**src/rtl/fft_pkg.sv**
```systemverilog
// Shared types and address math for the in-place radix-2 DIT FFT stage sequencer.
package fft_pkg;

  localparam int unsigned LOG2N_MAX = 12;
  localparam int unsigned STAGE_W   = 4;

  typedef enum logic [1:0] {IDLE, ISSUE, DRAIN, DONE} state_e;

  typedef struct packed {
    logic [LOG2N_MAX-1:0] adr_a;
    logic [LOG2N_MAX-1:0] adr_b;
    logic [LOG2N_MAX-1:0] tw;
  } bf_t;

  // Operand pair and twiddle index of butterfly k in stage s of a 2^log2n transform.
  function automatic bf_t bf_addr(input logic [STAGE_W-1:0]   log2n,
                                  input logic [STAGE_W-1:0]   s,
                                  input logic [LOG2N_MAX-1:0] k);
    bf_t                  r;
    logic [LOG2N_MAX-1:0] span;
    logic [LOG2N_MAX-1:0] pos;
    logic [LOG2N_MAX-1:0] grp;
    span    = LOG2N_MAX'(1) << s;
    pos     = k & (span - LOG2N_MAX'(1));
    grp     = k >> s;
    r.adr_a = (grp << (s + STAGE_W'(1))) | pos;
    r.adr_b = r.adr_a + span;
    r.tw    = pos << (log2n - STAGE_W'(1) - s);
    return r;
  endfunction

endpackage

```
**src/rtl/fft_delay_line.sv**
```systemverilog
// Clock-enabled shift register with synchronous clear; realigns read info as write-back info.
module fft_delay_line #(
  parameter int unsigned WIDTH = 1,
  parameter int unsigned DEPTH = 1
) (
  input  logic             clk,
  input  logic             rst,
  input  logic             ce,
  input  logic [WIDTH-1:0] din,
  output logic [WIDTH-1:0] dout
);

  logic [WIDTH-1:0] pipe_q [DEPTH];
  logic [WIDTH-1:0] pipe_d [DEPTH];

  always_comb begin
    pipe_d[0] = din;
    for (int i = 1; i < int'(DEPTH); i++) begin
      pipe_d[i] = pipe_q[i-1];
    end
  end

  always_ff @(posedge clk) begin
    if (rst) begin
      for (int i = 0; i < int'(DEPTH); i++) begin
        pipe_q[i] <= '0;
      end
    end else if (ce) begin
      pipe_q <= pipe_d;
    end
  end

  assign dout = pipe_q[DEPTH-1];

endmodule

```
**src/rtl/fft_stage_sequencer.sv**
```systemverilog
// Issues one butterfly per enabled cycle for each FFT stage, drains between stages,
// and replays read addresses as write-back addresses after the butterfly latency.
module fft_stage_sequencer
  import fft_pkg::*;
#(
  parameter int unsigned LOG2N  = 10,
  parameter int unsigned BF_LAT = 4
) (
  input  logic             clk,
  input  logic             rst,
  input  logic             ce,
  input  logic             start,
  output logic             busy,
  output logic             done,
  output logic [3:0]       stage,
  output logic             rd_en,
  output logic [LOG2N-1:0] rd_adr_a,
  output logic [LOG2N-1:0] rd_adr_b,
  output logic [LOG2N-2:0] tw_adr,
  output logic             wr_en,
  output logic [LOG2N-1:0] wr_adr_a,
  output logic [LOG2N-1:0] wr_adr_b
);

  localparam int unsigned KW = LOG2N - 1;
  localparam int unsigned DW = 1 + 2 * LOG2N;

  state_e               state_q, state_d;
  logic [STAGE_W-1:0]   stage_q, stage_d;
  logic [KW-1:0]        k_q, k_d;
  logic [3:0]           cnt_q, cnt_d;
  logic                 busy_q, busy_d;
  logic                 done_q, done_d;
  logic                 rd_en_q, rd_en_d;
  logic [LOG2N-1:0]     rd_adr_a_q, rd_adr_a_d;
  logic [LOG2N-1:0]     rd_adr_b_q, rd_adr_b_d;
  logic [LOG2N-2:0]     tw_adr_q, tw_adr_d;

  logic                 issue;
  logic [STAGE_W-1:0]   iss_stage;
  logic [KW-1:0]        iss_k;
  bf_t                  bf_c;
  logic                 unused_bf;
  logic [DW-1:0]        wb_c;

  // Next state plus the butterfly (if any) presented on the read port next cycle.
  always_comb begin
    state_d   = state_q;
    stage_d   = stage_q;
    k_d       = k_q;
    cnt_d     = cnt_q;
    issue     = 1'b0;
    iss_stage = stage_q;
    iss_k     = '0;
    unique case (state_q)
      IDLE: begin
        if (start) begin
          state_d   = ISSUE;
          stage_d   = '0;
          k_d       = '0;
          issue     = 1'b1;
          iss_stage = '0;
        end
      end
      ISSUE: begin
        if (&k_q) begin
          state_d = DRAIN;
          cnt_d   = '0;
        end else begin
          k_d   = k_q + KW'(1);
          issue = 1'b1;
          iss_k = k_d;
        end
      end
      DRAIN: begin
        if (cnt_q == 4'(BF_LAT - 1)) begin
          if (stage_q == STAGE_W'(LOG2N - 1)) begin
            state_d = DONE;
          end else begin
            state_d   = ISSUE;
            stage_d   = stage_q + STAGE_W'(1);
            k_d       = '0;
            issue     = 1'b1;
            iss_stage = stage_d;
          end
        end else begin
          cnt_d = cnt_q + 4'd1;
        end
      end
      DONE: begin
        state_d = IDLE;
        stage_d = '0;
      end
      default: state_d = IDLE;
    endcase

    bf_c       = bf_addr(STAGE_W'(LOG2N), iss_stage, LOG2N_MAX'(iss_k));
    rd_en_d    = issue;
    rd_adr_a_d = issue ? LOG2N'(bf_c.adr_a) : '0;
    rd_adr_b_d = issue ? LOG2N'(bf_c.adr_b) : '0;
    tw_adr_d   = issue ? (LOG2N-1)'(bf_c.tw) : '0;
    busy_d     = (state_d == ISSUE) || (state_d == DRAIN);
    done_d     = (state_d == DONE);
  end

  // High address bits of the shared helper are zero for legal LOG2N.
  assign unused_bf = ^bf_c;

  always_ff @(posedge clk) begin
    if (rst) begin
      state_q    <= IDLE;
      stage_q    <= '0;
      k_q        <= '0;
      cnt_q      <= '0;
      busy_q     <= 1'b0;
      done_q     <= 1'b0;
      rd_en_q    <= 1'b0;
      rd_adr_a_q <= '0;
      rd_adr_b_q <= '0;
      tw_adr_q   <= '0;
    end else if (ce) begin
      state_q    <= state_d;
      stage_q    <= stage_d;
      k_q        <= k_d;
      cnt_q      <= cnt_d;
      busy_q     <= busy_d;
      done_q     <= done_d;
      rd_en_q    <= rd_en_d;
      rd_adr_a_q <= rd_adr_a_d;
      rd_adr_b_q <= rd_adr_b_d;
      tw_adr_q   <= tw_adr_d;
    end
  end

  fft_delay_line #(
    .WIDTH(DW),
    .DEPTH(BF_LAT)
  ) u_wb_delay (
    .clk (clk),
    .rst (rst),
    .ce  (ce),
    .din ({rd_en_q, rd_adr_a_q, rd_adr_b_q}),
    .dout(wb_c)
  );

  assign busy     = busy_q;
  assign done     = done_q;
  assign stage    = stage_q;
  assign rd_en    = rd_en_q;
  assign rd_adr_a = rd_adr_a_q;
  assign rd_adr_b = rd_adr_b_q;
  assign tw_adr   = tw_adr_q;
  assign wr_en    = wb_c[DW-1];
  assign wr_adr_a = wb_c[2*LOG2N-1:LOG2N];
  assign wr_adr_b = wb_c[LOG2N-1:0];

endmodule

```
**config.mk**
```make
export PLATFORM = ihp-sg13g2
export DESIGN_NAME = fft_stage_sequencer
export DESIGN_NICKNAME = d
export VERILOG_FILES = /design/src/rtl/fft_pkg.sv /design/src/rtl/fft_delay_line.sv /design/src/rtl/fft_stage_sequencer.sv
export SDC_FILE = /design/constraint.sdc
export NUM_CORES = 1
export LEC_CHECK = 0
export BUFFER_PORTS_ARGS = -buffer_cell sg13g2_buf_4
export CAP_MARGIN = 10
export CORE_ASPECT_RATIO = 0.9
export CORE_MARGIN = 20
export CORE_UTILIZATION = 60
export DETAILED_ROUTE_END_ITERATION = 10
export PLACE_DENSITY = 0.83
export SETUP_SLACK_MARGIN = 0.02
export SYNTH_ARGS = -nofsm -noshare
export SYNTH_HDL_FRONTEND = slang
export SYNTH_SLANG_ARGS = --single-unit
export TNS_END_PERCENT = 30
```
**constraint.sdc**
```tcl
create_clock -name clk -period 2.7 [get_ports clk]
set_clock_uncertainty 0.2 [all_clocks]
set_input_delay 0.27 -clock clk [delete_from_list [all_inputs] [get_ports clk]]
set_output_delay 0.27 -clock clk [all_outputs]
set_load 0.03 [all_outputs]
```
======== Word-level counts from Yosys, hierarchy flattened ========
Index checks and enable logic that the tools add are counted.
word-level totals
  register bits after elaboration ......... 135
  output and inout bits ................... 57
  word-level logic and storage cells ...... 78
operators by class
  $add $sub $neg .......................... 7
  equal/unequal tests ..................... 14
  shift-type cells ........................ 4
  multiplexer cells ....................... 28
  bitwise logic cells ..................... 2
  reductions and logical operators ........ 9
operators with widths
  operator                                             number
  2-to-1 mux 9 bit                                     7
  case mux 9 bit (3 select lines)                      1
  2-to-1 mux 10 bit                                    2
  2-to-1 mux 4 bit                                     5
  case mux 4 bit (2 select lines)                      2
  adder 4 x 1 -> 4 bit (second input constant)         3
  bitwise AND 9 x 12 -> 12 bit                         1
  != test 2 bit (second input constant)                6
  case mux 4 bit (3 select lines)                      1
  << shifter 1 x 4 -> 12 bit (first input constant)    1
  << shifter 12 x 4 -> 10 bit                          1
  << shifter 12 x 4 -> 9 bit                           1
  right shift 9 x 4 -> 12 bit                          1
  subtractor 12 x 1 -> 12 bit (second input constant)  1
  adder 10 bit                                         1
  OR 10 bit                                            1
  adder 9 x 1 -> 9 bit (second input constant)         1
  AND reduction 9 bit                                  1
  == test 2 bit (second input constant)                4
  2-to-1 mux 2 bit                                     4
  case mux 2 bit (4 select lines)                      1
  AND reduction 6 bit                                  1
  nonzero test 3 bit                                   2
  == test 2 x 1 -> 1 bit (second input constant)       2
  other kinds (10)                                     13

======== Depth between registers and ports, before layout ========
Gate-level depths: netlist of run 1.
  depth after elaboration ................. 10
  gate-level depth with buffers ........... 13
  mapped depth without buffers ............ 9

======== Cells and area by module ========
From an unflattened synthesis of run 1, not the netlist that was laid out.
unflattened totals
  cell total of the unflattened synthesis .. 897
  area, all modules ....................... 14079.2 um2
by module, submodules not included
  module               instances  cells an instance  area an instance (um2)
  fft_stage_sequencer  1          532                7050.2
  fft_delay_line       1          365                7029.0

======== Worst setup path after synthesis of run 1 ========
OpenSTA, ideal clock, no wires.
  path type ............................... register -> register
  start ................................... register stage_q[1] (netlist: stage[1])
  end ..................................... register rd_adr_b_q[5] (netlist: rd_adr_b[5])
  setup time .............................. 0.138 ns
  arrival time ............................ 1.629 ns
  data required time ...................... 2.362 ns
  path slack .............................. 0.732 ns
  stages on the path, launching flop included .. 12
  clock period less this slack ............ 1.968 ns
  cell sequence ........................... dfrbpq_1 buf_2 nand4_1 a221oi_1 and3_1 buf_4 nand3_1 and3_1 buf_4 o21ai_1 nand3_1 a221oi_1
on the way
  longest elaborated chain between the ends .. 10
ends and longest elaborated chain
  item                                                          line                                                  text
  start: declaration                                            fft_stage_sequencer.sv:29                             logic [STAGE_W-1:0] stage_q, stage_d;
  start signal: assignment                                      fft_stage_sequencer.sv:123                            stage_q <= stage_d;
  adder 4 x 1 -> 4 bit / == test 4 bit (equally long branches)  fft_stage_sequencer.sv:81, fft_stage_sequencer.sv:77
  2-to-1 mux 4 bit                                              --
  2-to-1 mux 4 bit                                              fft_stage_sequencer.sv:76                             if (cnt_q == 4'(BF_LAT - 1)) begin
  case mux 4 bit (2 select lines)                               fft_stage_sequencer.sv:55                             unique case (state_q)
  << shifter 1 x 4 -> 12 bit                                    fft_pkg.sv:23                                         span = LOG2N_MAX'(1) << s;
  subtractor 12 x 1 -> 12 bit                                   fft_pkg.sv:24                                         pos = k & (span - LOG2N_MAX'(1));
  bitwise AND 9 x 12 -> 12 bit                                  fft_pkg.sv:24
  OR 10 bit                                                     fft_pkg.sv:26                                         r.adr_a = (grp << (s + STAGE_W'(1))) | pos;
  adder 10 bit                                                  fft_pkg.sv:27                                         r.adr_b = r.adr_a + span;
  2-to-1 mux 10 bit (*)                                         fft_stage_sequencer.sv:100                            rd_adr_b_d = issue ? LOG2N'(bf_c.adr_b) : '0;
  end signal: assignment                                        fft_stage_sequencer.sv:130                            rd_adr_b_q <= rd_adr_b_d;
  end: declaration                                              fft_stage_sequencer.sv:36                             logic [LOG2N-1:0] rd_adr_b_q, rd_adr_b_d;
Every way passes the cells marked *; elsewhere a longest branch is shown, timed or not.
A chain may end at the register's enable or synchronous reset.

======== Final worst setup path of run 1 ========
  start ................................... register stage_q[0] (netlist: stage[0])
  end ..................................... register tw_adr_q[4] (netlist: tw_adr[4])
on the way
  longest elaborated chain between the ends .. 9
ends and longest elaborated chain
  item                                                          line                                                  text
  adder 4 x 1 -> 4 bit / == test 4 bit (equally long branches)  fft_stage_sequencer.sv:81, fft_stage_sequencer.sv:77
  2-to-1 mux 4 bit                                              --
  2-to-1 mux 4 bit                                              fft_stage_sequencer.sv:76
  case mux 4 bit (2 select lines)                               fft_stage_sequencer.sv:55
  << shifter 1 x 4 -> 12 bit                                    fft_pkg.sv:23
  subtractor 12 x 1 -> 12 bit                                   fft_pkg.sv:24
  bitwise AND 9 x 12 -> 12 bit                                  fft_pkg.sv:24
  << shifter 12 x 4 -> 9 bit                                    fft_pkg.sv:28                                         r.tw = pos << (log2n - STAGE_W'(1) - s);
  2-to-1 mux 9 bit (*)                                          fft_stage_sequencer.sv:101                            tw_adr_d = issue ? (LOG2N-1)'(bf_c.tw) : '0;
  end signal: assignment                                        fft_stage_sequencer.sv:131                            tw_adr_q <= tw_adr_d;
  end: declaration                                              fft_stage_sequencer.sv:37                             logic [LOG2N-2:0] tw_adr_q, tw_adr_d;
Marks and branches as above.

==> results.md, run 1 <==
Outcome:
- The flow ran to the end, but the final reports show violations.
- The final reports fail on fanout limit.

Worst setup path:
- The number of buffers and inverters on the critical path is 2.
- The most critical setup path has its endpoint at tw_adr[4]$_SDFFE_PP0P_.
- For the worst setup path, the data arrival time is ~2.5 ns.
- The class of the most critical setup path is register to register.
- The delay of the slowest cell on the worst path is approximately 0.42 ns.
- STA puts the critical path data required time at between 2 and 3 ns.
- STA classifies the critical path endpoint as a register.
- The worst setup path is launched from a register.
- The beginning of the critical path is stage[0]$_SDFFE_PP0P_.
- The logic depth of the worst setup path including buffers is 11.
- The number of cells on the worst reg-to-reg path is 11.
- Walking the worst path, the cells encountered are buf_1, nand2_1, or4_1, a221oi_1, o21ai_1, buf_1, nor2_2, nor2_1, nor2_1, a22oi_1, a21oi_1.
- In this run the critical register-to-register path is launched from stage[0]$_SDFFE_PP0P_.
- In this design, the largest share of critical-path delay is due to compound AO/OA/AOI/OAI gates.
- The worst register-to-register path has a setup slack of around 0.20 ns.
- The largest fanout of any net on the critical path is 8.
- In this run the critical register-to-register path is captured at tw_adr[4]$_SDFFE_PP0P_.
- The slowest stage of the critical path belongs to the cell sg13g2_a221oi_1.

Global routing:
- Entering global routing, the biggest net connects 17 pins.
- The first global-routing pass estimated around 44 mm of wire.
- The via count of the first global-routing pass came to slightly below 7,000.
- The number of antenna violations at the first check in global routing is 0.
- Global routing consumed, over all layers together, between 10 and 15% of the routing resources.
- The residual overflow from global routing is 0.

STA:
- The maximum clock rate is between 0.4 and 0.5 GHz.
- The worst path uses between 90% and 100% of the clock period.
- At the pin with the least slew margin, the transition time is about 0.50 ns.
- The number of max-fanout violations in the final report is 1.
- The max-slew violation count was 0.
- Setup violations remaining at the end of the flow were counted as 0.
- The final hold violation count was 0.
- For the finished layout, the period the worst path requires is 2.497 ns.
- The worst path setup slack after routing is about 0.20 ns.
- Setup repair after global routing left no endpoint under its margin.
- The max-slew headroom at the worst pin is between 70% and 80%.
- The post-route worst hold slack is 0.05173 ns.
- Adding up every negative setup slack in the final design gives 0 ns.

Yosys:
- The main combinational cell family by area after synthesis is simple AND/OR/NAND/NOR gates.
- The xor-xnor portion of the synthesized cell area is less than 1%.
- The number of cells produced by synthesis is 903.
- Dividing the synthesized area by the synthesized cell count gives 14.87 sq um.
- The number of distinct library cells after synthesis is 35.
- The synthesized netlist devotes about a quarter of its cell area to simple gates.
- Of the post-synthesis cell area, the part taken by muxes is 2.297%.
- After synthesis, flip-flops and latches occupy 49.24% of the total area.
- The area of the mapped netlist is around 13,000 sq um.
- The synthesis-stage register bit count is 135.
- The count of yosys warnings during synthesis is 1.
- The compound-gate portion of the synthesized area is 17.70%.

Floorplan:
- In this run the count of I/O pins placed on the die edge is between 60 and 70.
- The floorplan step set the die width to roughly 200 um.
- The well tap count is 0.
- In this run the vertical extent of the chip is between 150 and 200 um.
- The starting utilization of the core area is 62.69%.
- The die area is 35,970 sq um.
- The core area is 21,420 sq um.
- The number of placement rows is 36.

Final layout:
- The number of antenna diodes in the final layout is 0.
- The area overhead of the layout relative to synthesis is 24.26%.
- The leading cell type in the layout, fill and taps excluded is sg13g2_nand2_1.
- Of the cells placed in the final design, the portion with a size suffix greater than 1 is between 10 and 15%.
- The layout has between 900 and 1,000 filler cells.
- In the layout the commonest cells are sg13g2_nand2_1, sg13g2_a21oi_1, sg13g2_dfrbpq_1, sg13g2_tiehi, sg13g2_buf_1.
- The number of nets in the layout is ~1,100.

Power:
- For this design the ratio of total power to cell area is approximately 320 nW/um^2.
- The worst supply voltage drop on vdd is roughly 4.5 mV.
- The static leakage is 405.5 nW.
- The completed layout was analyzed and its total power is between 5 and 6 mW.

CTS:
- TritonCTS created 49 clock buffers.
- The H-tree depth is 5.
- The number of cells upsized or downsized after cts is 0.
- At the later pin of the worst-skew pair, clock insertion delay measures 0.37 ns.
- The CTS clock-pin slew for the worst setup and hold paths is around 0.030 ns.
- Clock tree synthesis selected as its root buffer the cell sg13g2_buf_8.
- The TritonCTS sink count is between 100 and 150.
- The clock tree from TritonCTS is built.
- The number of buffers on the longest clock path is 3.

Placed design:
- After legalization and detailed placement, the total HPWL measured between 15 and 20 mm.
- The congestion estimate from routability-driven global placement came to roughly 0.52.
- The number of buffers inserted by port buffering is 60.
- The worst slack at placement is ~0.33 ns.

Worst hold path:
- The min-delay analysis places its worst path in the category input port to register.
- The hold path depth is 4.

Route:
- The Metal4 wirelength from detailed routing is about 1.4 mm.
- The first routing iteration left 433 violations.
- In the routed design, unresolved DRC markers number 0.
- The detailed-router iteration count before antenna repair is 5.
- The detailed router put a total of approximately 14 mm of wire on Metal2.
- For this block, the via count after detailed routing is slightly below 7,000.
- Dividing the detail-routed wire length by the instance count gives 23.40 um.
- The wire length on Metal3 is about 12 mm.
- The final layout contains routed wiring with a total length of around 27 mm.
- The post-route antenna net violation count is 0.
- The via density per instance is roughly 6.0.

Flow run:
- Max-cap violations in this run came to 0.
[registers in the layout, summed over array words and instances (netlist names), 4 cells and up]
signal and flops:
u_wb_delay.pipe_d 63, u_wb_delay.dout 21, rd_adr_a 10, rd_adr_b 10, k_q 9, tw_adr 9
cnt_q 4, stage 4
[report_power, final]
part | switching (mW) | internal (mW)
sequential | 0.00998 | 2.73
clock | 0.737 | 1.76
combinational | 0.126 | 0.0458
total | 0.873 | 4.54
[metrics by stage]
stage / utilization (%) / std cells / cell area [sq um]
after floorplan: - / 1037 / 14400
after global placement: 70.63 / 1091 / 15130
after detailed placement: 70.63 / 1091 / 15130
after CTS: 77.90 / 1148 / 16690
after global routing: 77.90 / 1148 / 16690
final: 77.90 / 1148 / 16690
[final cells by class]
class                           instances  area (sq um)  share of cell area (%)
Tie cell                              135         979.8                   5.870
Clock buffer                           49          1504                   9.012
Inverter                               14         76.20                  0.4566
Clock inverter                          7         38.10                  0.2283
Sequential cell                       135          6613                   39.62
Multi-Input combinational cell        652          5895                   35.32
Timing Repair Buffer                  156          1584                   9.490
[routing by layer]
| layer | track usage, % | up-vias | share of wire [%] |
|---|---|---|---|
| Metal1 | - | 3517 | - |
| Metal2 | 25.01 | 3089 | 50 |
| Metal3 | 16.28 | 255 | 44 |
| Metal4 | 0.2335 | 10 | 5.1 |
| Metal5 | 0 | - | 0.43 |
[worst min path at each step]
| stage | startpoint | to | slack [ns] |
|---|---|---|---|
| floorplan | u_wb_delay.pipe_d[9]$_SDFFE_PP0P_ | u_wb_delay.dout[9]$_SDFFE_PP0P_ | 0.07 |
| global placement | u_wb_delay.pipe_d[9]$_SDFFE_PP0P_ | u_wb_delay.dout[9]$_SDFFE_PP0P_ | 0.08 |
| detailed placement | u_wb_delay.pipe_d[34]$_SDFFE_PP0P_ | u_wb_delay.pipe_d[13]$_SDFFE_PP0P_ | 0.09 |
| CTS | start | state_q[0]$_SDFFE_PP0P_ | 0.03 |
| global route | start | state_q[0]$_SDFFE_PP0P_ | 0.06 |
| finish | start | state_q[0]$_SDFFE_PP0P_ | 0.05 |
[repair_timing]
| item | CTS | global route |
|---|---|---|
| endpoints found under the setup margin | 0 | 0 |
| setup buffers | 0 | 0 |
| hold endpoints to repair | 5 | 0 |
| hold buffers | 1 | 0 |
[tightest hold or removal path: stages]
cell and delay, ns:
sg13g2_buf_4 0.07, sg13g2_mux2_1 0.12, sg13g2_a22oi_1 0.08, sg13g2_nor2_1 0.04
[cells by family after synthesis]
group	Yosys count
flops	135
mux	17
simple gates	388
other cells	1
buf+inv	115
compound gates	242
xor+xnor	5
[synthesized netlist by cell type]
library cell     instances  area (sq um)
sg13g2_nor3_1           16         145.2
sg13g2_xnor2_1           2         29.03
sg13g2_o21ai_1          35         317.5
sg13g2_a22oi_1          28         303.8
sg13g2_or4_1             2         29.03
sg13g2_nand3_1          21         190.5
sg13g2_nor3_2            1         16.33
sg13g2_inv_1            14         76.20
sg13g2_mux2_1           17         308.4
sg13g2_nor2_1           62         450.0
sg13g2_or2_1             5         45.36
sg13g2_a21oi_1         151          1370
sg13g2_and2_1            9         81.65
sg13g2_nand2_1         230          1669
sg13g2_nand3b_1          3         38.10
sg13g2_a21oi_2           1         14.52
sg13g2_nand2b_2          1         14.52
sg13g2_a21o_1           11         139.7
sg13g2_a221oi_1         16         232.2
sg13g2_or3_1             2         25.40
sg13g2_buf_8             2         47.17
sg13g2_nand4_1           7         76.20
sg13g2_buf_4             7         101.6
sg13g2_nor4_2            3         65.32
sg13g2_xor2_1            3         43.55
sg13g2_tiehi             1         7.258
sg13g2_buf_2            13         117.9
sg13g2_and4_1            4         58.06
sg13g2_nor4_1            5         54.43
sg13g2_dfrbpq_1        135          6613
sg13g2_and3_1            4         50.80
sg13g2_nor2b_1           3         27.22
sg13g2_buf_1            79         573.4
sg13g2_nor2_2            4         43.55
sg13g2_nand2b_1          6         54.43
Note: power is estimated with default switching activity, not from simulation.
==> run 2: changes to the inputs <==
==> constraint.sdc (replaced) <==
create_clock -name clk -period 3.15 [get_ports clk]
set_clock_uncertainty 0.2 [all_clocks]
set_input_delay 0.315 -clock clk [delete_from_list [all_inputs] [get_ports clk]]
set_output_delay 0.315 -clock clk [all_outputs]
set_load 0.03 [all_outputs]
==> results.md, run 2 (same netlist as run 1, synthesis figures left out) <==
Outcome:
- The flow ran to the end, but the final reports show violations.
- The final reports fail on fanout limit.

Worst setup path:
- The worst setup path is captured at a register.
- The required time at the worst-slack endpoint is 3.18 ns (+0.45 ns).
- The arrival time at the worst endpoint was 2.66 ns (+0.14 ns).
- The largest fanout of any net on the critical path is 8 (unchanged).
- The startpoint class of the critical path is a register.
- The worst setup path is of the register to register kind.

Route:
- The wire length on Metal3 is 11.73 mm (-0.95%).
- The Metal4 wirelength from detailed routing is 1.377 mm (+1.1%).
- The routed wire length is 27.25 mm (+1.4%).
- The via count came to 6,910 (+0.57%).
- The violation count after the first detailed-route iteration came to 427 (-1.4%).
- The number of design rule violations left after detail routing is 0 (unchanged).
- The per-cell routed wire length was 23.84 um (+1.9%).
- The detailed-router iteration count before antenna repair was 5 (unchanged).
- The via density per instance is 6.045 (+1.0%).
- The post-route Metal2 wirelength is 14.00 mm (+3.4%).
- The post-route antenna net violation count is 0 (unchanged).
- The topmost layer with routed signal wires is Metal5.

Flow run:
- The max-capacitance violation count was 0 (unchanged).

Power:
- The clock share of power is 46.2% (about the same).
- The internal power was 3.893 mW (-14%).
- The total power after layout is 4.649 mW (-14%).
- The worst supply voltage drop on vdd is 5.672 mV (+26%).
- The power per standard cell area is 279.1 nW/um^2 (-14%).
- The switching share of total power is 16.25% (+0.13 points).
- The share of total power in combinational logic came to 3.2% (about the same).
- The static leakage is 400.2 nW (-1.3%).
- The register share of total power is 50.6% (about the same).
- The net switching power of the design is 0.7555 mW (-13%).

STA:
- Setup repair after global routing left no endpoint under its margin.
- The sum of negative setup slack was 0 ns (unchanged).
- The final setup violation count is 0 (unchanged).
- The slew at the pin with the worst max-slew slack came to 0.5259 ns (+0.02101 ns).
- The final critical delay including setup and external delays is 2.636 ns (+0.1388 ns).
- The max-slew violation count is 0 (unchanged).
- The max-slew headroom at the worst pin is 79.02% (-0.84 points).
- The post-route worst hold slack was 0.09027 ns (+0.03854 ns).
- The final hold violation count was 0 (unchanged).
- The maximum clock rate is 0.3794 GHz (-5.3%).
- The ratio of final minimum period to clock period is 83.67% (-8.8 points).
- The number of max-fanout violations in the final report came to 1 (unchanged).

Final layout:
- The library cell used most frequently in the layout, excluding fill and tap cells, is sg13g2_nand2_1.
- In the layout the commonest cells are sg13g2_nand2_1, sg13g2_a21oi_1, sg13g2_dfrbpq_1, sg13g2_tiehi, sg13g2_buf_1.
- The area taken by flip-flops and latches is 6613 sq um (unchanged).
- The final antenna diode count is 0 (unchanged).
- The layout cell share with drive strength beyond 1 is 10.41% (-0.30 points).
- Compared with the post-synthesis result, the final layout area differs by 24.00%.
- The number of nets in the layout is 1,142 (-0.44%).
- The number of flip-flops under the largest register name is 63 (unchanged).
- The final-layout fill cell count came to 925 (+2.7%).
- The footprint of the multi-input gates is 5895 sq um (unchanged).

Floorplan:
- The well tap count was 0 (unchanged).
- The boundary pin count is 61 (unchanged).
- The die span in x was 197.7 um (unchanged).
- The number of placement rows came to 36 (unchanged).
- The die height is 181.9 um (unchanged).
- The starting utilization of the core area was 62.69% (unchanged).
- The core area is 21,420 sq um (unchanged).
- The die area was 35,970 sq um (unchanged).

Global routing:
- The via count of the first global-routing pass is 6,864 (+0.37%).
- The first-pass GRT wire length was 43.68 mm (unchanged).
- The combined global-route utilization of all metal layers came to 10.20% (+0.062 points).
- The residual overflow from global routing is 0 (unchanged).
- The number of antenna violations at the first check in global routing came to 0 (unchanged).
- The pin count of the biggest net entering global routing is 17 (unchanged).

Worst hold path:
- The classification of the worst-slack hold path is input port to register.

CTS:
- The number of hold buffers added after CTS was 2 (+1).
- The CTS clock-pin slew for the worst setup and hold paths came to 0.03 ns (about the same).
- The TritonCTS sink count is 135 (unchanged).
- The number of cells upsized or downsized after cts came to 0 (unchanged).
- The number of buffers on the longest clock path is 3 (unchanged).
- The tree is rooted in a sg13g2_buf_8.
- The insertion delay of the later-clocked pin in the worst-skew pair is 0.37 ns (about the same).
- The number of buffers added by the clock tree synthesis step is 49 (unchanged).
- The count of buffers added by post-CTS timing repair for setup is 0 (unchanged).
- TritonCTS built the clock tree.
- The H-tree depth is 5 (unchanged).

Placed design:
- The HPWL after detailed placement came to 19.63 mm (-1.1%).
- The number of buffers inserted by port buffering is 60 (unchanged).
- The final weighted congestion of routability-driven global placement came to 0.5264 (+1.8%).
==> run 2: cell types whose count changed in the layout (fill, tap and decap cells not counted) <==
cell,previous run,this run
sg13g2_buf_2,4,0
sg13g2_dlygate4sd3_1,1,2
sg13g2_buf_1,91,89
==> run 2: per-layer routing <==
| layer | GRT usage (%) | up-vias |
|---|---|---|
| Metal2 | 25.69 | 3103 |
| Metal1 | - | 3514 |
| Metal4 | 0.2335 | 18 |
| Metal3 | 15.88 | 275 |
| Metal5 | 0.09715 | - |
==> run 2: cell type report <==
type | instances | area share (%)
inverters | 14 | 0.4575
tie cells | 135 | 5.882
clock inverters | 7 | 0.2288
clock buffers | 49 | 9.031
repair buffers | 151 | 9.303
multi-input cells | 652 | 35.39
flip-flops and latches | 135 | 39.71
==> run 2: worst paths after layout <==
check,startpoint,to,slack (ns),cells past startpoint
setup reg to reg,cnt_q[0]$_SDFFE_PP0P_,rd_adr_b[5]$_SDFFE_PP0P_,0.51,11
setup / recovery,cnt_q[0]$_SDFFE_PP0P_,rd_adr_b[5]$_SDFFE_PP0P_,0.51,11
hold reg to reg,u_wb_delay.pipe_d[12]$_SDFFE_PP0P_,u_wb_delay.dout[12]$_SDFFE_PP0P_,0.10,2
hold / removal,start,state_q[0]$_SDFFE_PP0P_,0.09,4
==> run 2: critical path: stages (launching register included) <==
cell	delay [ns]
sg13g2_dfrbpq_1	0.22
sg13g2_and2_1	0.17
sg13g2_nand4_1	0.29
sg13g2_a221oi_1	0.53
sg13g2_buf_1	0.28
sg13g2_buf_1	0.22
sg13g2_nor2b_1	0.14
sg13g2_a21o_1	0.12
sg13g2_a21o_1	0.13
sg13g2_nand2_1	0.08
sg13g2_nand3_1	0.06
sg13g2_a221oi_1	0.07
==> run 2: metrics by stage <==
step                instance area (sq um)  setup slack, ns  utilization (%)  cells
finish                              16660           0.5143            77.74   1143
floorplan                           14400            1.182                -   1037
CTS                                 16660           0.5952            77.74   1143
global route                        16660           0.3951            77.74   1143
detailed placement                  15080           0.6133            70.39   1085
global placement                    15080           0.6479            70.39   1085
==> run 2: power groups by stage <==
stage	Combinational [mW]	Clock, mW	Sequential [mW]
3_3_place_gp	0.138	0	2.37
4_1_cts	0.142	2.15	2.35
6_report	0.147	2.15	2.35
5_1_grt	0.164	2.24	2.35
2_1_floorplan	0.0972	0	2.37
3_5_place_dp	0.139	0	2.37
==> run 3: changes to the inputs <==
--- a/config.mk
+++ b/config.mk
@@ -5,13 +5,14 @@
 export SDC_FILE = /design/constraint.sdc
 export NUM_CORES = 1
 export LEC_CHECK = 0
+export ABC_AREA = 1
 export BUFFER_PORTS_ARGS = -buffer_cell sg13g2_buf_4
 export CAP_MARGIN = 10
 export CORE_ASPECT_RATIO = 0.9
 export CORE_MARGIN = 20
-export CORE_UTILIZATION = 60
+export CORE_UTILIZATION = 54
 export DETAILED_ROUTE_END_ITERATION = 10
-export PLACE_DENSITY = 0.83
+export PLACE_DENSITY = 0.79
 export SETUP_SLACK_MARGIN = 0.02
 export SYNTH_ARGS = -nofsm -noshare
 export SYNTH_HDL_FRONTEND = slang
==> constraint.sdc (replaced) <==
create_clock -name clk -period 2.4 [get_ports clk]
set_clock_uncertainty 0.2 [all_clocks]
set_input_delay 0.24 -clock clk [delete_from_list [all_inputs] [get_ports clk]]
set_output_delay 0.24 -clock clk [all_outputs]
set_load 0.03 [all_outputs]
==> results.md, run 3 <==
Yosys:
- The most used flip-flop cell after synthesis is sg13g2_dfrbpq_1.
- The synthesis-stage register bit count is 135 (unchanged).
- The number of distinct library cells after synthesis is 29 (-17%).
- By instance count, the leading cell after synthesis is sg13g2_a21oi_1.
- sg13g2_dfrbpq_1 takes more of the synthesized area than any other cell.
- The area of the mapped netlist was 12,970 sq um (-3.4%).
- The fraction of the yosys area taken by sequential cells came to 50.97% (+1.7 points).
- Sorting the synthesized cells by area gives the leading types as sg13g2_dfrbpq_1, sg13g2_a21oi_1, sg13g2_o21ai_1, sg13g2_nand2_1, sg13g2_inv_1.
- The area share of the largest cell type after synthesis is 50.97% (+1.7 points).
- The number of cells produced by synthesis came to 906 (+0.33%).
- The average size of a mapped cell is 14.32 sq um (-3.7%).
- The count of yosys warnings during synthesis is 1 (unchanged).
- Sorting the synthesized cells by how often they occur yields sg13g2_a21oi_1, sg13g2_dfrbpq_1, sg13g2_inv_1, sg13g2_o21ai_1, sg13g2_nand2_1.

Power:
- The worst supply voltage drop on vdd is 5.521 mV (-2.7%).
- The static leakage came to 537.9 nW (+34%).
- The power per standard cell area is 397.9 nW/um^2 (+43%).
- The total power after layout is 6.624 mW (+42%).

Final layout:
- Relative to the synthesized area, the layout overhead comes to 28.32%.
- The final-layout fill cell count is 1,101 (+19%).
- The layout cell share with drive strength beyond 1 is 14.43% (+4.0 points).
- The area taken by flip-flops and latches is 6615 sq um (about the same).
- The cell area after layout came to 16,650 sq um (about the same).
- The library cell used most frequently in the layout, excluding fill and tap cells, is sg13g2_a21oi_1.
- The end-of-flow core utilization is 71.02% (-6.7 points).
- The final instance count without filler cells is 1,192 (+4.3%).
- The number of nets in the layout is 1,191 (+4.3%).
- The final antenna diode count is 0 (unchanged).
- The footprint of the multi-input gates came to 5048 sq um (-14%).
- The number of flip-flops under the largest register name is 63 (unchanged).
- In the layout the commonest cells are sg13g2_a21oi_1, sg13g2_tiehi, sg13g2_dfrbpq_1, sg13g2_inv_1, sg13g2_o21ai_1.

CTS:
- The CTS clock-pin slew for the worst setup and hold paths is 0.03 ns (about the same).
- The number of buffers added by the clock tree synthesis step came to 49 (unchanged).
- The insertion delay of the later-clocked pin in the worst-skew pair was 0.38 ns (about the same).
- The clock root buffer is sg13g2_buf_8.
- The TritonCTS sink count came to 135 (unchanged).
- TritonCTS built the clock tree.
- The H-tree depth is 5 (unchanged).
- The number of buffers on the longest clock path came to 3 (unchanged).

Global routing:
- The combined global-route utilization of all metal layers is 9.441% (-0.76 points).
- The number of antenna violations at the first check in global routing is 0 (unchanged).
- The residual overflow from global routing came to 0 (unchanged).
- The first-pass GRT wire length is 42.17 mm (-3.5%).
- The via count of the first global-routing pass is 6,573 (-4.2%).
- The pin count of the biggest net entering global routing was 17 (unchanged).

STA:
- The final critical delay including setup and external delays was 2.267 ns (-0.3686 ns).
- The max-slew violation count is 0 (unchanged).
- The number of max-fanout violations in the final report came to 1 (unchanged).
- The final hold violation count was 0 (unchanged).
- The slew at the pin with the worst max-slew slack came to 0.3042 ns (-0.2218 ns).
- The maximum clock rate was 0.4411 GHz (+16%).
- Setup repair after global routing could not meet its margin everywhere.
- The final setup violation count was 0 (unchanged).
- The ratio of final minimum period to clock period is 94.46% (+11 points).
- The max-slew headroom at the worst pin came to 87.87% (+8.8 points).

Route:
- The wire length on Metal3 is 11.86 mm (+1.2%).
- The post-route antenna net violation count is 0 (unchanged).
- The per-cell routed wire length came to 22.56 um (-5.3%).
- The detailed-router iteration count before antenna repair came to 5 (unchanged).
- The via count is 6,753 (-2.3%).
- The number of design rule violations left after detail routing was 0 (unchanged).
- The routed wire length was 26.90 mm (-1.3%).
- The Metal4 wirelength from detailed routing is 1.163 mm (-16%).
- The post-route Metal2 wirelength was 13.78 mm (-1.6%).
- The violation count after the first detailed-route iteration is 428 (+0.23%).
- The via density per instance is 5.665 (-6.3%).

Placed design:
- The final weighted congestion of routability-driven global placement is 0.5113 (-2.9%).
- The number of buffers inserted by port buffering came to 60 (unchanged).
- The area after detailed placement came to 14,830 sq um (-1.7%).
- The instance count after placement with tap cells included came to 1,116 (+2.9%).
- The HPWL after detailed placement is 19.85 mm (+1.1%).

Floorplan:
- The starting utilization of the core area is 55.35% (-7.3 points).
- The well tap count is 0 (unchanged).
- The die height is 187.1 um (+2.8%).
- The die span in x is 203.4 um (+2.9%).
- The number of placement rows is 38 (+5.6%).
- The die area is 38,050 sq um (+5.8%).
- The core area is 23,440 sq um (+9.4%).
- The boundary pin count is 61 (unchanged).

Worst setup path:
- The worst setup path is of the register to register kind.
- The arrival time at the worst endpoint is 2.31 ns (-0.35 ns).
- The largest fanout of any net on the critical path is 8 (unchanged).
- STA classifies the critical path startpoint as a register.
- The endpoint type of the worst setup path is a register.
- The required time at the worst-slack endpoint came to 2.44 ns (-0.74 ns).

Worst hold path:
- The worst hold path belongs to the class input port to register.

Outcome:
- The run finished, with violations left.
- The checks that failed: fanout limit.

Flow run:
- The max-capacitance violation count is 0 (unchanged).
[run 3: cell count changes in the layout (fill, tap and decap cells not counted), moves of 17 or more]
| cell | before | now |
|---|---|---|
| sg13g2_mux2_1 | 17 | 0 |
| sg13g2_nand3_1 | 21 | 55 |
| sg13g2_inv_1 | 21 | 125 |
| sg13g2_a22oi_1 | 28 | 4 |
| sg13g2_nand2_2 | 0 | 25 |
| sg13g2_nand2_1 | 230 | 109 |
| sg13g2_o21ai_1 | 35 | 120 |
[run 3: final cells by class]
class | count | area share, %
Clock buffer | 49 | 9.034
Tie cell | 135 | 5.885
Multi-Input combinational cell | 572 | 30.32
Inverter | 127 | 4.272
Sequential cell | 135 | 39.73
Timing Repair Buffer | 167 | 10.53
Clock inverter | 7 | 0.2289
[run 3: cell families after synthesis]
family	share of synthesized area (%)
and+or+nand+nor	18.67
other	0.05594
buffers and inverters	10.28
DFF	50.97
AOI/OAI and AO/OA	19.80
xor gates and xnor gates	0.2237
[run 3: worst paths after layout]
| path | endpoint | slack, ns | cells after the start | from |
|---|---|---|---|---|
| worst max-delay path | rd_adr_b[6]$_SDFFE_PP0P_ | 0.13 | 19 | state_q[1]$_SDFFE_PP0P_ |
| worst min-delay path | stage[1]$_SDFFE_PP0P_ | 0.06 | 6 | start |
| worst max register to register | rd_adr_b[6]$_SDFFE_PP0P_ | 0.13 | 19 | state_q[1]$_SDFFE_PP0P_ |
| worst min register to register | u_wb_delay.pipe_d[53]$_SDFFE_PP0P_ | 0.08 | 2 | rd_adr_a[1]$_SDFFE_PP0P_ |
[run 3: metal layers]
layer,part of all wire [%],vias to the layer above,global-route usage (%)
Metal3,44,234,15.17
Metal1,-,3500,-
Metal4,4.3,11,0.05989
Metal5,0.32,-,0
Metal2,51,3008,23.63
[run 3: worst max-delay path, cell delays in order (launching register included)]
cell and delay (ns):
sg13g2_dfrbpq_1 0.21, sg13g2_inv_1 0.08, sg13g2_nor2_2 0.13, sg13g2_inv_4 0.07, sg13g2_o21ai_1 0.17, sg13g2_nand2_2 0.09, sg13g2_nand2_2 0.11, sg13g2_buf_2 0.16
sg13g2_nor3_1 0.05, sg13g2_nor2_1 0.07, sg13g2_nand2_1 0.08, sg13g2_nand2_1 0.05, sg13g2_nand3_1 0.16, sg13g2_buf_1 0.13, sg13g2_nand2_1 0.04, sg13g2_nand2_1 0.07
sg13g2_nand2_1 0.06, sg13g2_nand3_1 0.09, sg13g2_nand2_1 0.06, sg13g2_a21oi_1 0.06
[run 3: power breakdown]
group / internal [mW] / switching [mW] / total [mW]
registers: 3.20 / 0.0530 / 3.25
clock network: 1.98 / 0.833 / 2.82
logic: 0.187 / 0.369 / 0.556
[run 3: what timing repair did]
action	in CTS	in global routing
hold endpoints to repair	15	0
setup buffers	0	18
hold buffers	2	0
setup endpoints to repair	0	20
resized for setup	0	18
[run 3: stage by stage]
step / setup WS (ns) / hold slack (ns) / setup TNS, ns
after floorplan: 0.4469 / 0.06439 / 0
after global placement: 0.1761 / 0.07691 / 0
after detailed placement: 0.1226 / 0.08149 / 0
after CTS: 0.09905 / 0.03355 / 0
after global routing: -0.009840 / 0.02264 / -0.02164
final: 0.1329 / 0.05560 / 0
